## config.mk

```make
export PLATFORM = asap7
export DESIGN_NAME = pipe_shifter
export DESIGN_NICKNAME = d
export VERILOG_FILES = /design/src/rtl/pipe_shifter_pkg.sv /design/src/rtl/pipe_shift_stage.sv /design/src/rtl/pipe_shifter.sv
export SDC_FILE = /design/constraint.sdc
export NUM_CORES = 1
export LEC_CHECK = 0
export ABC_AREA = 1
export BUFFER_PORTS_ARGS = -buffer_cell BUFx3_ASAP7_75t_R
export CORE_ASPECT_RATIO = 0.5
export CORE_MARGIN = 1
export CORE_UTILIZATION = 60
export CORNER = BC
export CTS_BUF_LIST = BUFx2_ASAP7_75t_R
export DETAILED_ROUTE_END_ITERATION = 7
export PLACE_DENSITY = 0.79
export RECOVER_POWER = 50
export SYNTH_ARGS = -nofsm -noshare
export SYNTH_HDL_FRONTEND = slang
export SYNTH_HIERARCHICAL = 1
export SYNTH_MINIMUM_KEEP_SIZE = 0
export SYNTH_SLANG_ARGS = --single-unit
export TNS_END_PERCENT = 50
```

## constraint.sdc

```tcl
# times in ps, capacitances in fF
create_clock -name s_clk_i -period 245 [get_ports s_clk_i]
set_input_delay 24.5 -clock s_clk_i [delete_from_list [all_inputs] [get_ports s_clk_i]]
set_output_delay 24.5 -clock s_clk_i [all_outputs]
set_load 0.5 [all_outputs]
```

## src/rtl/pipe_shifter_pkg.sv

```systemverilog
// Shared types and helpers for the pipelined barrel shifter.
package p_hardisc;

  typedef enum logic [1:0] {
    SLL = 2'd0,
    SRL = 2'd1,
    SRA = 2'd2,
    ROR = 2'd3
  } shift_op_t;

  // Amount bits handled per stage; the last stage may use fewer.
  function automatic int grp_bits(input int lw, input int stages);
    return (lw + stages - 1) / stages;
  endfunction

  // Lowest amount bit consumed by stage k.
  function automatic int grp_lo(input int k, input int b);
    return k * b;
  endfunction

  // Highest amount bit consumed by stage k, clipped to the amount width.
  function automatic int grp_hi(input int k, input int b, input int lw);
    int hi;
    hi = (k + 1) * b - 1;
    if (hi > lw - 1) hi = lw - 1;
    return hi;
  endfunction

endpackage

```

## src/rtl/pipe_shift_stage.sv

```systemverilog
// One elastic pipeline stage: applies its group of amount bits to the
// operand and holds the partial result plus sideband in a single register.
module pipe_shift_stage
  import p_hardisc::*;
#(
  parameter int W    = 32,
  parameter int TAGW = 4,
  parameter int K    = 0,
  parameter int B    = 3,
  localparam int LW  = $clog2(W)
) (
  input  logic            i_clk,
  input  logic            i_resetn,
  input  logic            i_flush,
  input  logic            i_valid,
  output logic            o_ready,
  input  shift_op_t       i_op,
  input  logic [LW-1:0]   i_amt,
  input  logic            i_sign,
  input  logic [W-1:0]    i_data,
  input  logic [TAGW-1:0] i_tag,
  output logic            o_valid,
  input  logic            i_ready,
  output shift_op_t       o_op,
  output logic [LW-1:0]   o_amt,
  output logic            o_sign,
  output logic [W-1:0]    o_data,
  output logic [TAGW-1:0] o_tag
);

  localparam int LO       = grp_lo(K, B);
  localparam int HI       = grp_hi(K, B, LW);
  localparam bit HAS_BITS = (LO < LW);

  logic            r_valid;
  shift_op_t       r_op;
  logic [LW-1:0]   r_amt;
  logic            r_sign;
  logic [W-1:0]    r_data;
  logic [TAGW-1:0] r_tag;

  logic [LW-1:0]   w_sh;
  logic [W-1:0]    w_res;
  logic [2*W-1:0]  w_dbl;
  logic [W-1:0]    w_fill;
  logic            w_load_en;

  // When STAGES does not divide the amount width evenly a trailing stage can
  // own no amount bits; it then behaves as a plain register slice.
  if (HAS_BITS) begin : g_amt
    // Place this stage's amount bits at their true weight.
    always_comb begin
      w_sh        = '0;
      w_sh[HI:LO] = i_amt[HI:LO];
    end
  end else begin : g_no_amt
    assign w_sh = '0;
  end

  // Partial shift for this stage. The sign fill uses the original operand
  // MSB carried from stage 0, not the current partial value.
  always_comb begin
    w_dbl  = {i_data, i_data} >> w_sh;
    w_fill = ~({W{1'b1}} >> w_sh);
    w_res  = i_data;
    case (i_op)
      SLL:     w_res = i_data << w_sh;
      SRL:     w_res = i_data >> w_sh;
      SRA:     w_res = (i_data >> w_sh) | (i_sign ? w_fill : '0);
      ROR:     w_res = w_dbl[W-1:0];
      default: w_res = i_data;
    endcase
  end

  // Load when empty or when the held entry leaves this cycle.
  assign w_load_en = ~r_valid | i_ready;
  assign o_ready   = w_load_en;

  // Occupancy bit; reset and flush both empty the stage.
  always_ff @(posedge i_clk) begin
    if (!i_resetn) begin
      r_valid <= 1'b0;
    end else if (i_flush) begin
      r_valid <= 1'b0;
    end else if (w_load_en) begin
      r_valid <= i_valid;
    end
  end

  // Payload register; unreset, only meaningful while r_valid is set.
  always_ff @(posedge i_clk) begin
    if (w_load_en && i_valid) begin
      r_op   <= i_op;
      r_amt  <= i_amt;
      r_sign <= i_sign;
      r_data <= w_res;
      r_tag  <= i_tag;
    end
  end

  assign o_valid = r_valid;
  assign o_op    = r_op;
  assign o_amt   = r_amt;
  assign o_sign  = r_sign;
  assign o_data  = r_data;
  assign o_tag   = r_tag;

endmodule

```

## src/rtl/pipe_shifter.sv

```systemverilog
// Pipelined shifter / rotator with valid/ready on both sides. The shift
// amount is split into STAGES groups, LSB group first, one per stage.
module pipe_shifter
  import p_hardisc::*;
#(
  parameter int W      = 32,
  parameter int STAGES = 2,
  parameter int TAGW   = 4,
  localparam int LW    = $clog2(W)
) (
  input  logic            s_clk_i,
  input  logic            s_resetn_i,
  input  logic            s_flush_i,
  input  logic            s_valid_i,
  output logic            s_ready_o,
  input  shift_op_t       s_op_i,
  input  logic [LW-1:0]   s_amt_i,
  input  logic [W-1:0]    s_data_i,
  input  logic [TAGW-1:0] s_tag_i,
  output logic            s_valid_o,
  input  logic            s_ready_i,
  output logic [W-1:0]    s_data_o,
  output logic [TAGW-1:0] s_tag_o
);

  localparam int B = grp_bits(LW, STAGES);

  // Forward chain: index k feeds stage k, index STAGES is the output side.
  logic            w_valid [STAGES+1];
  shift_op_t       w_op    [STAGES+1];
  logic [LW-1:0]   w_amt   [STAGES+1];
  logic            w_sign  [STAGES+1];
  logic [W-1:0]    w_data  [STAGES+1];
  logic [TAGW-1:0] w_tag   [STAGES+1];
  logic            w_unused;

  assign w_valid[0] = s_valid_i;
  assign w_op[0]    = s_op_i;
  assign w_amt[0]   = s_amt_i;
  assign w_sign[0]  = s_data_i[W-1];
  assign w_data[0]  = s_data_i;
  assign w_tag[0]   = s_tag_i;

  // The ready chain runs backwards through per-stage nets so that each hop
  // is a distinct signal rather than a self-referencing array.
  for (genvar k = 0; k < STAGES; k++) begin : g_stg
    logic w_rdy_up;
    logic w_rdy_dn;

    if (k == STAGES - 1) begin : g_last
      assign w_rdy_dn = s_ready_i;
    end else begin : g_mid
      assign w_rdy_dn = g_stg[k+1].w_rdy_up;
    end

    pipe_shift_stage #(
      .W    (W),
      .TAGW (TAGW),
      .K    (k),
      .B    (B)
    ) u_stage (
      .i_clk    (s_clk_i),
      .i_resetn (s_resetn_i),
      .i_flush  (s_flush_i),
      .i_valid  (w_valid[k]),
      .o_ready  (w_rdy_up),
      .i_op     (w_op[k]),
      .i_amt    (w_amt[k]),
      .i_sign   (w_sign[k]),
      .i_data   (w_data[k]),
      .i_tag    (w_tag[k]),
      .o_valid  (w_valid[k+1]),
      .i_ready  (w_rdy_dn),
      .o_op     (w_op[k+1]),
      .o_amt    (w_amt[k+1]),
      .o_sign   (w_sign[k+1]),
      .o_data   (w_data[k+1]),
      .o_tag    (w_tag[k+1])
    );
  end

  // A flush empties every stage, so the input side is free that cycle.
  assign s_ready_o = g_stg[0].w_rdy_up | s_flush_i;

  assign s_valid_o = w_valid[STAGES];
  assign s_data_o  = w_data[STAGES];
  assign s_tag_o   = w_tag[STAGES];

  // Sideband that only intermediate stages consume.
  assign w_unused = ^{w_op[STAGES], w_amt[STAGES], w_sign[STAGES]};

endmodule

```

==> metrics.csv, run 1 <==
stage,metric,value,unit
clock_network,cts-root-buf,BUFx2,
synthesis,syn_area,132,µm²
power,pwr-share-clk,14.3,%
detailed_routing,wl_per_cell,2.10,µm
detailed_routing,dr.pass1.iters,4,
global_routing,grt_pass1_wl,4610,µm
power,finalPower,1.92,mW
sta,hold_viol_final,0,
sta,setup_viol,0,
cells_and_area,area_growth,4.83,%
worst_setup_path,start_kind,flop,
clock_network,clk_pin_slew,33,ps
detailed_routing,initialDrtViolationCount,228,
power,total_leakage_power,88.1,nW
worst_setup_path,worstPathArrival,273,ps
min_path,min_path_cells,4,
global_routing,grt_usage,12.4,%
power,pwr-share-comb,51.1,%
min_path,worstHoldPathType,in -> reg,
die,die_h,12.5,µm
worst_setup_path,reg2reg_setup_slack,14,ps
worst_setup_path,cpLargestDelayFamily,buffers and inverters,
die,initial_core_util,61.6,%
power,internal_power,1.09,mW
sta,finalCritPeriodShare,94.4,%
detailed_routing,vias,10100,
detailed_routing,m4_length,389,µm
clock_network,clock-sinks,79,
detailed_routing,wl_m2,1180,µm
clock_network,htreeDepth,3,
power,switching_power,0.826,mW
clock_network,cts_setup_buffers,0,
worst_setup_path,worst_path_most_repeated_cell,INVx1,
worst_setup_path,cpMaxStageDelayCell,INVx1,
sta,setup_tns,0,ps
detailed_routing,finalWirelength,2880,µm
worst_setup_path,path_buf_inv,3,
power,ir_drop,0.00524,V
sta,skew,4.93,ps
worst_setup_path,required,287,ps
worst_setup_path,reg2reg_from,g_stg[0].u_stage/o_amt[4]$_DFFE_PP_,
global_routing,grt_max_degree,63,
worst_setup_path,worst_path_largest_cell_delay,39,ps
sta,min_period,231,ps
worst_setup_path,crit_type,reg -> reg,
cells_and_area,regArea,23.0,µm²
clock_network,clock_latency,51,ps
synthesis,postSynthAreaPerCell,0.108,µm²
sta,max_slew_margin,54.7,%
power,sw_frac_of_total,43.1,%
die,rows,38,
detailed_routing,route.m3.wl,1250,µm
synthesis,yosys_warnings,34,
sta,rsz0062_at_grt,no,
cells_and_area,nets,1334,
synthesis,synth_cells,1221,
die,ios,86,
cells_and_area,multiInputGateArea,93.6,µm²
cells_and_area,antennaDiodeCount,0,
cells_and_area,fillers,1235,
detailed_routing,routed_via_density,7.38,
status,status,"complete, no violations",
die,die_area,287,µm²
synthesis,synthesis.nets,1269,
clock_network,cts_buffers,9,
detailed_routing,drc,0,
sta,worst_pin_slew,145,ps
worst_setup_path,crit_path_max_fanout,16,
cells_and_area,layout-drive-gt1-share,28.9,%
cells_and_area,utilization,64.5,%
worst_setup_path,setup.worst_path.start,g_stg[0].u_stage/o_amt[4]$_DFFE_PP_,
worst_setup_path,cp-endpoint,g_stg[1].u_stage/o_data[20]$_DFFE_PP_,
worst_setup_path,rr_worst_depth,7,
die,core,214,µm²
global_routing,grt_pass1_vias,9310,
clock_network,ctsResizeCount,0,
sta,final-max-slew-violation-count,0,
clock_network,clk_path_buf_depth,2,
die,die_w,23.0,µm
detailed_routing,drtAntennaViolNets,0,
power,sequentialPowerShare,34.7,%
placement,dp.final_hpwl,2330,µm
global_routing,gr-total-overflow,0,
clock_network,cts_tree,done,
placement,gp_congestion,0.619,
placement,numPortBuffers,85,
worst_setup_path,r2r-end,g_stg[1].u_stage/o_data[20]$_DFFE_PP_,
worst_setup_path,critical_path_depth,7,
power,powerDensity,13800,nW/µm²
sta,fmax,4330,MHz
worst_setup_path,end_kind,flop,
job,cap_violations,0,
worst_setup_path,crit_chain,INVx1 > INVx1 > NOR2x2 > INVx2 > OAI21x1 > NOR2x1 > AOI21x1,
## stage by stage
stage          worst slack [ps]  area, µm²  instances  hold WS (ps)
5_1_grt                    3.15        138       1367          1.10
4_1_cts                    16.1        139       1367         0.178
2_1_floorplan              51.5        132       1221          19.8
6_report                   13.8        138       1367          3.85
3_5_place_dp               16.6        136       1331          33.8
3_3_place_gp               20.9        136       1331          33.5
## per-layer routing
metal	vias up	part of all wire, %	GRT usage, %
M7	-	0	0
M6	0	0	0
M5	0	2.1	2.15
M4	71	14	2.81
M3	706	43	22.5
M2	5278	41	32.5
M1	4032	-	-
## power by group through the flow
stage / sequential [mW] / combinational, mW / clock, mW
2_1_floorplan: 0.673 / 0.823 / 0
3_3_place_gp: 0.680 / 0.983 / 0
5_1_grt: 0.670 / 1.02 / 0.292
6_report: 0.664 / 0.978 / 0.273
3_5_place_dp: 0.682 / 0.990 / 0
4_1_cts: 0.665 / 0.998 / 0.278
## worst min path at each step
| stage | from | endpoint | slack [ps] |
|---|---|---|---|
| floorplan | s_flush_i | g_stg[0].u_stage/o_valid$_SDFFE_PP0P_ | 20 |
| CTS | s_data_i[30] | g_stg[0].u_stage/o_data[31]$_DFFE_PP_ | 0.2 |
| detailed placement | s_flush_i | g_stg[0].u_stage/o_valid$_SDFFE_PP0P_ | 34 |
| global route | s_data_i[30] | g_stg[0].u_stage/o_data[31]$_DFFE_PP_ | 1 |
| finish | s_data_i[30] | g_stg[0].u_stage/o_data[31]$_DFFE_PP_ | 4 |
| global placement | s_flush_i | g_stg[1].u_stage/o_valid$_SDFFE_PP0P_ | 34 |
## registers in the layout, indices dropped and copies added, names as in the netlist
| name | count |
|---|---|
| g_stg.u_stage/o_data | 64 |
| g_stg.u_stage/o_tag | 8 |
| g_stg.u_stage/o_amt | 2 |
| g_stg.u_stage/o_op | 2 |
| g_stg.u_stage/o_valid | 2 |
| g_stg.u_stage/o_sign | 1 |
## cell usage in the layout, fill, tap and decap left out, types with 36 or more instances in the layout
master and n:
NOR2x1 147, AND3x1 36, AOI21x1 106, NAND2x1 190, BUFx2 68, OA21x2 73, OAI21x1 135, INVx1 133
DFFHQNx1 79, BUFx3 57, AND2x2 104, AO21x1 52
## cell type report
type	count	area share, %
multi-input combinational	920	67.6
sequential	79	16.6
timing repair buffer	128	7.98
inverter	148	5.02
tap	76	1.60
clock inverter	7	0.653
clock buffer	9	0.474
## tightest hold or removal path, stage by stage
cell and delay [ps]:
BUFx3 12, AND4x1 15, AOI211x1 9, AOI21x1 8
## timing repair
| action | in CTS | in global routing |
|---|---|---|
| endpoints found under the hold margin | 10 | 0 |
| setup endpoints to repair | 0 | 0 |
| hold buffers | 20 | 0 |
Power figures use the tool's default switching activity.
==> run 2, diff against run 1 <==
--- a/config.mk
+++ b/config.mk
@@ -13,7 +13,7 @@
 export CORNER = BC
 export CTS_BUF_LIST = BUFx2_ASAP7_75t_R
 export DETAILED_ROUTE_END_ITERATION = 7
-export PLACE_DENSITY = 0.79
+export PLACE_DENSITY = 0.82
 export RECOVER_POWER = 50
 export SYNTH_ARGS = -nofsm -noshare
 export SYNTH_HDL_FRONTEND = slang
==> constraint.sdc (replaced) <==
# times in ps, capacitances in fF
create_clock -name s_clk_i -period 245 [get_ports s_clk_i]
set_input_delay 24.5 -clock s_clk_i [delete_from_list [all_inputs] [get_ports s_clk_i]]
set_output_delay 24.5 -clock s_clk_i [all_outputs]
set_load 5 [all_outputs]
==> metrics.csv, run 2 (synthesized netlist as in run 1, its figures left out) <==
stage,metric,value,unit
clock_network,clk_path_buf_depth,2,
clock_network,clk_pin_slew,30,ps
power,ir_drop,0.00535,V
die,die_w,23.0,µm
sta,finalCritPeriodShare,94.0,%
detailed_routing,finalWirelength,2830,µm
detailed_routing,routed_via_density,7.39,
detailed_routing,drc,0,
cells_and_area,nets,1336,
sta,rsz0062_at_grt,no,
die,die_h,12.5,µm
clock_network,ctsResizeCount,0,
cells_and_area,antennaDiodeCount,0,
sta,worst_pin_slew,84.8,ps
sta,hold_viol_final,0,
clock_network,clock-sinks,79,
clock_network,cts_setup_buffers,0,
cells_and_area,area_growth,4.45,%
global_routing,gr-total-overflow,0,
worst_setup_path,worstPathArrival,271,ps
cells_and_area,largest_reg_flops,64,
sta,min_period,230,ps
global_routing,grt_max_degree,47,
clock_network,clock_latency,50,ps
sta,finalWorstSetupSlack,14.8,ps
power,powerDensity,14300,nW/µm²
job,cap_violations,0,
detailed_routing,wl_per_cell,2.07,µm
sta,final-max-slew-violation-count,0,
worst_setup_path,crit_path_max_fanout,16,
global_routing,grt_pass1_vias,9116,
detailed_routing,vias,10100,
sta,setup_viol,0,
clock_network,cts-root-buf,BUFx2,
cells_and_area,layout_commonest_cell,NAND2x1,
min_path,min_path_cells,4,
placement,place_worst_setup_slack,24.5,ps
sta,max_slew_margin,73.5,%
detailed_routing,drtAntennaViolNets,0,
detailed_routing,dr.pass1.iters,3,
detailed_routing,initialDrtViolationCount,160,
die,core,214,µm²
die,rows,38,
placement,gp_congestion,0.619,
worst_setup_path,rr_worst_depth,10,
placement,numPortBuffers,85,
min_path,worstHoldPathType,in -> reg,
global_routing,grt_usage,12.3,%
global_routing,grt_pass1_wl,4560,µm
sta,skew,4.32,ps
clock_network,cts_buffers,9,
die,initial_core_util,61.6,%
worst_setup_path,required,286,ps
power,total_leakage_power,87.6,nW
die,die_area,287,µm²
die,ios,86,
clock_network,htreeDepth,3,
clock_network,cts_tree,done,
placement,dp.final_hpwl,2300,µm
worst_setup_path,end_kind,flop,
worst_setup_path,start_kind,flop,
sta,whs,3.64,ps
cells_and_area,final_cell_mix,"190 x NAND2x1, 147 x NOR2x1, 135 x OAI21x1, 133 x INVx1, 106 x AOI21x1",
status,status,"complete, no violations",
sta,setup_tns,0,ps
worst_setup_path,crit_type,reg -> reg,
sta,fmax,4340,MHz
cells_and_area,layout-drive-gt1-share,29.0,%
[run 2: path summary, 6_finish.rpt]
path / startpoint / to / slack [ps]
worst max-delay path: g_stg[1].u_stage/o_valid$_SDFFE_PP0P_ / g_stg[0].u_stage/o_data[26]$_DFFE_PP_ / 15
worst min-delay path: s_data_i[30] / g_stg[0].u_stage/o_data[31]$_DFFE_PP_ / 4
worst max register to register: g_stg[1].u_stage/o_valid$_SDFFE_PP0P_ / g_stg[0].u_stage/o_data[26]$_DFFE_PP_ / 15
worst min register to register: g_stg[1].u_stage/o_data[5]$_DFFE_PP_ / g_stg[1].u_stage/o_data[5]$_DFFE_PP_ / 38
[run 2: per-stage QoR]
step | instances | util [%] | instance area, µm² | total power, mW
after floorplan | 1221 | - | 132 | 1.59
after global placement | 1334 | 63.4 | 136 | 1.75
after detailed placement | 1334 | 63.4 | 136 | 1.76
after CTS | 1368 | 64.6 | 138 | 2.00
after global routing | 1369 | 64.3 | 138 | 2.04
final | 1369 | 64.3 | 138 | 1.98
[run 2: where the power goes]
part           switching (mW)  total [mW]  internal, mW
combinational           0.667        1.07         0.400
clock                   0.178       0.246        0.0675
sequential             0.0469       0.664         0.617
total                   0.893        1.98          1.08
[run 2: metal layers]
metal | vias up | GRT usage [%] | wire (µm)
M7 | - | 0 | 0
M6 | 0 | 0 | 0
M5 | 0 | 2.31 | 65
M4 | 69 | 3.04 | 398
M3 | 728 | 22.4 | 1240
M2 | 5286 | 31.7 | 1120
M1 | 4036 | - | -
[run 2: cell type report]
cell class,instances,area [µm²]
repair buffers,130,11.0
inverters,148,6.90
multi-input cells,920,93.6
clock buffers,10,0.729
clock inverters,6,0.452
flip-flops and latches,79,23.0
well taps,76,2.22
fillers,1195,76.5
[run 2: critical path, cell delays in order (launching register included)]
cell	delay, ps
DFFHQNx1	41
INVx2	8
NAND2x1	18
INVx1	17
NAND2x2	18
NAND2x2	25
BUFx2	39
AOI21x1	14
NAND2x1	14
AOI21x1	8
AOI21x1	10
[run 2: timing repair]
action                                  CTS  global route
hold endpoints to repair                 10             1
hold buffers                             18             1
endpoints found under the setup margin    0             0
==> run 3, diff against run 2 <==
--- a/config.mk
+++ b/config.mk
@@ -13,6 +13,7 @@
 export CORNER = BC
 export CTS_BUF_LIST = BUFx2_ASAP7_75t_R
 export DETAILED_ROUTE_END_ITERATION = 7
+export MAX_ROUTING_LAYER = M5
 export PLACE_DENSITY = 0.82
 export RECOVER_POWER = 50
 export SYNTH_ARGS = -nofsm -noshare
==> constraint.sdc (replaced) <==
# times in ps, capacitances in fF
create_clock -name s_clk_i -period 245 [get_ports s_clk_i]
set_input_delay 24.5 -clock s_clk_i [delete_from_list [all_inputs] [get_ports s_clk_i]]
set_output_delay 24.5 -clock s_clk_i [all_outputs]
set_load 10 [all_outputs]
==> metrics.csv, run 3 (synthesized netlist as in run 1, its figures left out) <==
stage,metric,value,unit
placement,place_worst_setup_slack,24.4,ps
worst_setup_path,crit_type,reg -> reg,
sta,rsz0062_at_grt,no,
detailed_routing,vias,10100,
clock_network,clk_pin_slew,31,ps
power,pwr-share-comb,56.1,%
global_routing,gr-total-overflow,0,
die,die_area,287,µm²
cells_and_area,antennaDiodeCount,0,
cells_and_area,nets,1336,
sta,finalWorstSetupSlack,5.69,ps
cells_and_area,final_cell_mix,"189 x NAND2x1, 148 x NOR2x1, 135 x OAI21x1, 133 x INVx1, 106 x AOI21x1",
cells_and_area,largest_reg_flops,64,
global_routing,grt_pass1_wl,4590,µm
die,ios,86,
worst_setup_path,cpMaxStageDelayCell,NOR2x1,
placement,gp_congestion,0.699,
worst_setup_path,reg2reg_from,g_stg[0].u_stage/o_op[1]$_DFFE_PP_,
detailed_routing,drc,0,
cells_and_area,layout_commonest_cell,NAND2x1,
worst_setup_path,end_kind,flop,
sta,setup_tns,0,ps
worst_setup_path,setup.worst_path.start,g_stg[0].u_stage/o_op[1]$_DFFE_PP_,
power,pwr-share-clk,12.2,%
min_path,worstHoldPathType,in -> reg,
clock_network,htreeDepth,3,
placement,dp.final_hpwl,2320,µm
worst_setup_path,start_kind,flop,
sta,finalCritPeriodShare,97.7,%
worst_setup_path,worstPathArrival,280,ps
sta,worst_pin_slew,95.9,ps
die,initial_core_util,61.6,%
global_routing,grt_usage,16.1,%
detailed_routing,wl_per_cell,2.11,µm
cells_and_area,area_growth,4.71,%
detailed_routing,dr.pass1.iters,4,
power,ir_drop,0.00567,V
sta,min_period,239,ps
die,die_h,12.5,µm
power,sequentialPowerShare,31.7,%
power,total_leakage_power,87.8,nW
detailed_routing,routed_via_density,7.39,
sta,skew,4.68,ps
worst_setup_path,worst_path_largest_cell_delay,49,ps
sta,max_slew_margin,70.0,%
power,sw_frac_of_total,48.0,%
global_routing,grt_max_degree,47,
min_path,hold_start,s_data_i[30],
power,switching_power,1.00,mW
worst_setup_path,cpLargestDelayFamily,simple AND/OR/NAND/NOR gates,
power,internal_power,1.09,mW
cells_and_area,layout-drive-gt1-share,29.0,%
worst_setup_path,crit_path_max_fanout,9,
placement,numPortBuffers,85,
clock_network,clock_latency,51,ps
sta,fmax,4180,MHz
clock_network,cts-root-buf,BUFx2,
global_routing,grt_pass1_vias,9204,
worst_setup_path,crit_chain,INVx1 > NOR2x1 > NAND2x2 > INVx3 > NAND2x1 > NAND3x1 > OAI21x1,
worst_setup_path,path_buf_inv,2,
die,core,214,µm²
sta,setup_viol,0,
detailed_routing,initialDrtViolationCount,167,
clock_network,clock-sinks,79,
worst_setup_path,required,285,ps
cells_and_area,fillers,1181,
clock_network,cts_tree,done,
clock_network,cts_buffers,9,
die,rows,38,
detailed_routing,drtAntennaViolNets,0,
sta,final-max-slew-violation-count,0,
power,powerDensity,15100,nW/µm²
clock_network,clk_path_buf_depth,2,
sta,hold_viol_final,0,
detailed_routing,finalWirelength,2880,µm
job,cap_violations,0,
status,status,"complete, no violations",
die,die_w,23.0,µm
==> run 3: changes by cell type in the layout (fill, tap and decap cells not counted), moves of 2 or more <==
| cell | change |
|---|---|
| BUFx2 | -3 |
| INVx2 | -2 |
| BUFx3 | +2 |
| INVx5 | +3 |
==> run 3: power by group through the flow <==
stage	combinational (mW)	sequential, mW	clock, mW
2_1_floorplan	1.02	0.673	0
3_3_place_gp	1.18	0.681	0
3_5_place_dp	1.19	0.682	0
4_1_cts	1.19	0.664	0.257
5_1_grt	1.22	0.669	0.272
6_report	1.17	0.664	0.255
==> run 3: per-layer routing <==
layer | global-route usage (%) | wire (µm)
M4 | 2.43 | 372
M6 | - | 0
M5 | 2.42 | 69
M2 | 31.9 | 1150
M3 | 23.1 | 1290
M7 | - | 0
==> run 3: what timing repair did <==
item / 4_1_cts / 5_1_grt
hold buffers: 18 / 1
gates resized for setup: 0 / 0
setup buffers: 0 / 0
endpoints found under the hold margin: 10 / 1
setup endpoints to repair: 0 / 0
==> run 3: path summary, 6_finish.rpt <==
path                                                end  slack (ps)  cells after the start
hold / removal    g_stg[0].u_stage/o_data[31]$_DFFE_PP_           4                      4
setup / recovery  g_stg[1].u_stage/o_data[26]$_DFFE_PP_           6                      7
setup reg to reg  g_stg[1].u_stage/o_data[26]$_DFFE_PP_           6                      7
hold reg to reg    g_stg[1].u_stage/o_data[5]$_DFFE_PP_          38                      1
==> run 3: final cells by class <==
cell class	instances	area [µm²]	share of cell area (%)
clock inverters	7	0.787	0.570
clock buffers	9	0.656	0.475
repair buffers	130	11.0	7.95
well taps	76	2.22	1.60
inverters	148	6.94	5.02
multi-input cells	920	93.6	67.7
flip-flops and latches	79	23.0	16.7
==> run 3: tightest hold or removal path, cell delays in order <==
cell and delay, ps:
BUFx3 12, AND4x1 15, AOI211x1 9, AOI21x1 8
==> run 3: metrics by stage <==
step | hold slack [ps] | utilization (%) | instances | area, µm² | total power [mW]
after detailed placement | 33.8 | 63.4 | 1334 | 136 | 1.87
after global placement | 33.9 | 63.4 | 1334 | 136 | 1.86
final | 3.71 | 64.5 | 1369 | 138 | 2.09
after floorplan | 19.8 | - | 1221 | 132 | 1.69
after global routing | 1.53 | 64.5 | 1369 | 138 | 2.16
after CTS | 0.0526 | 64.7 | 1368 | 139 | 2.12
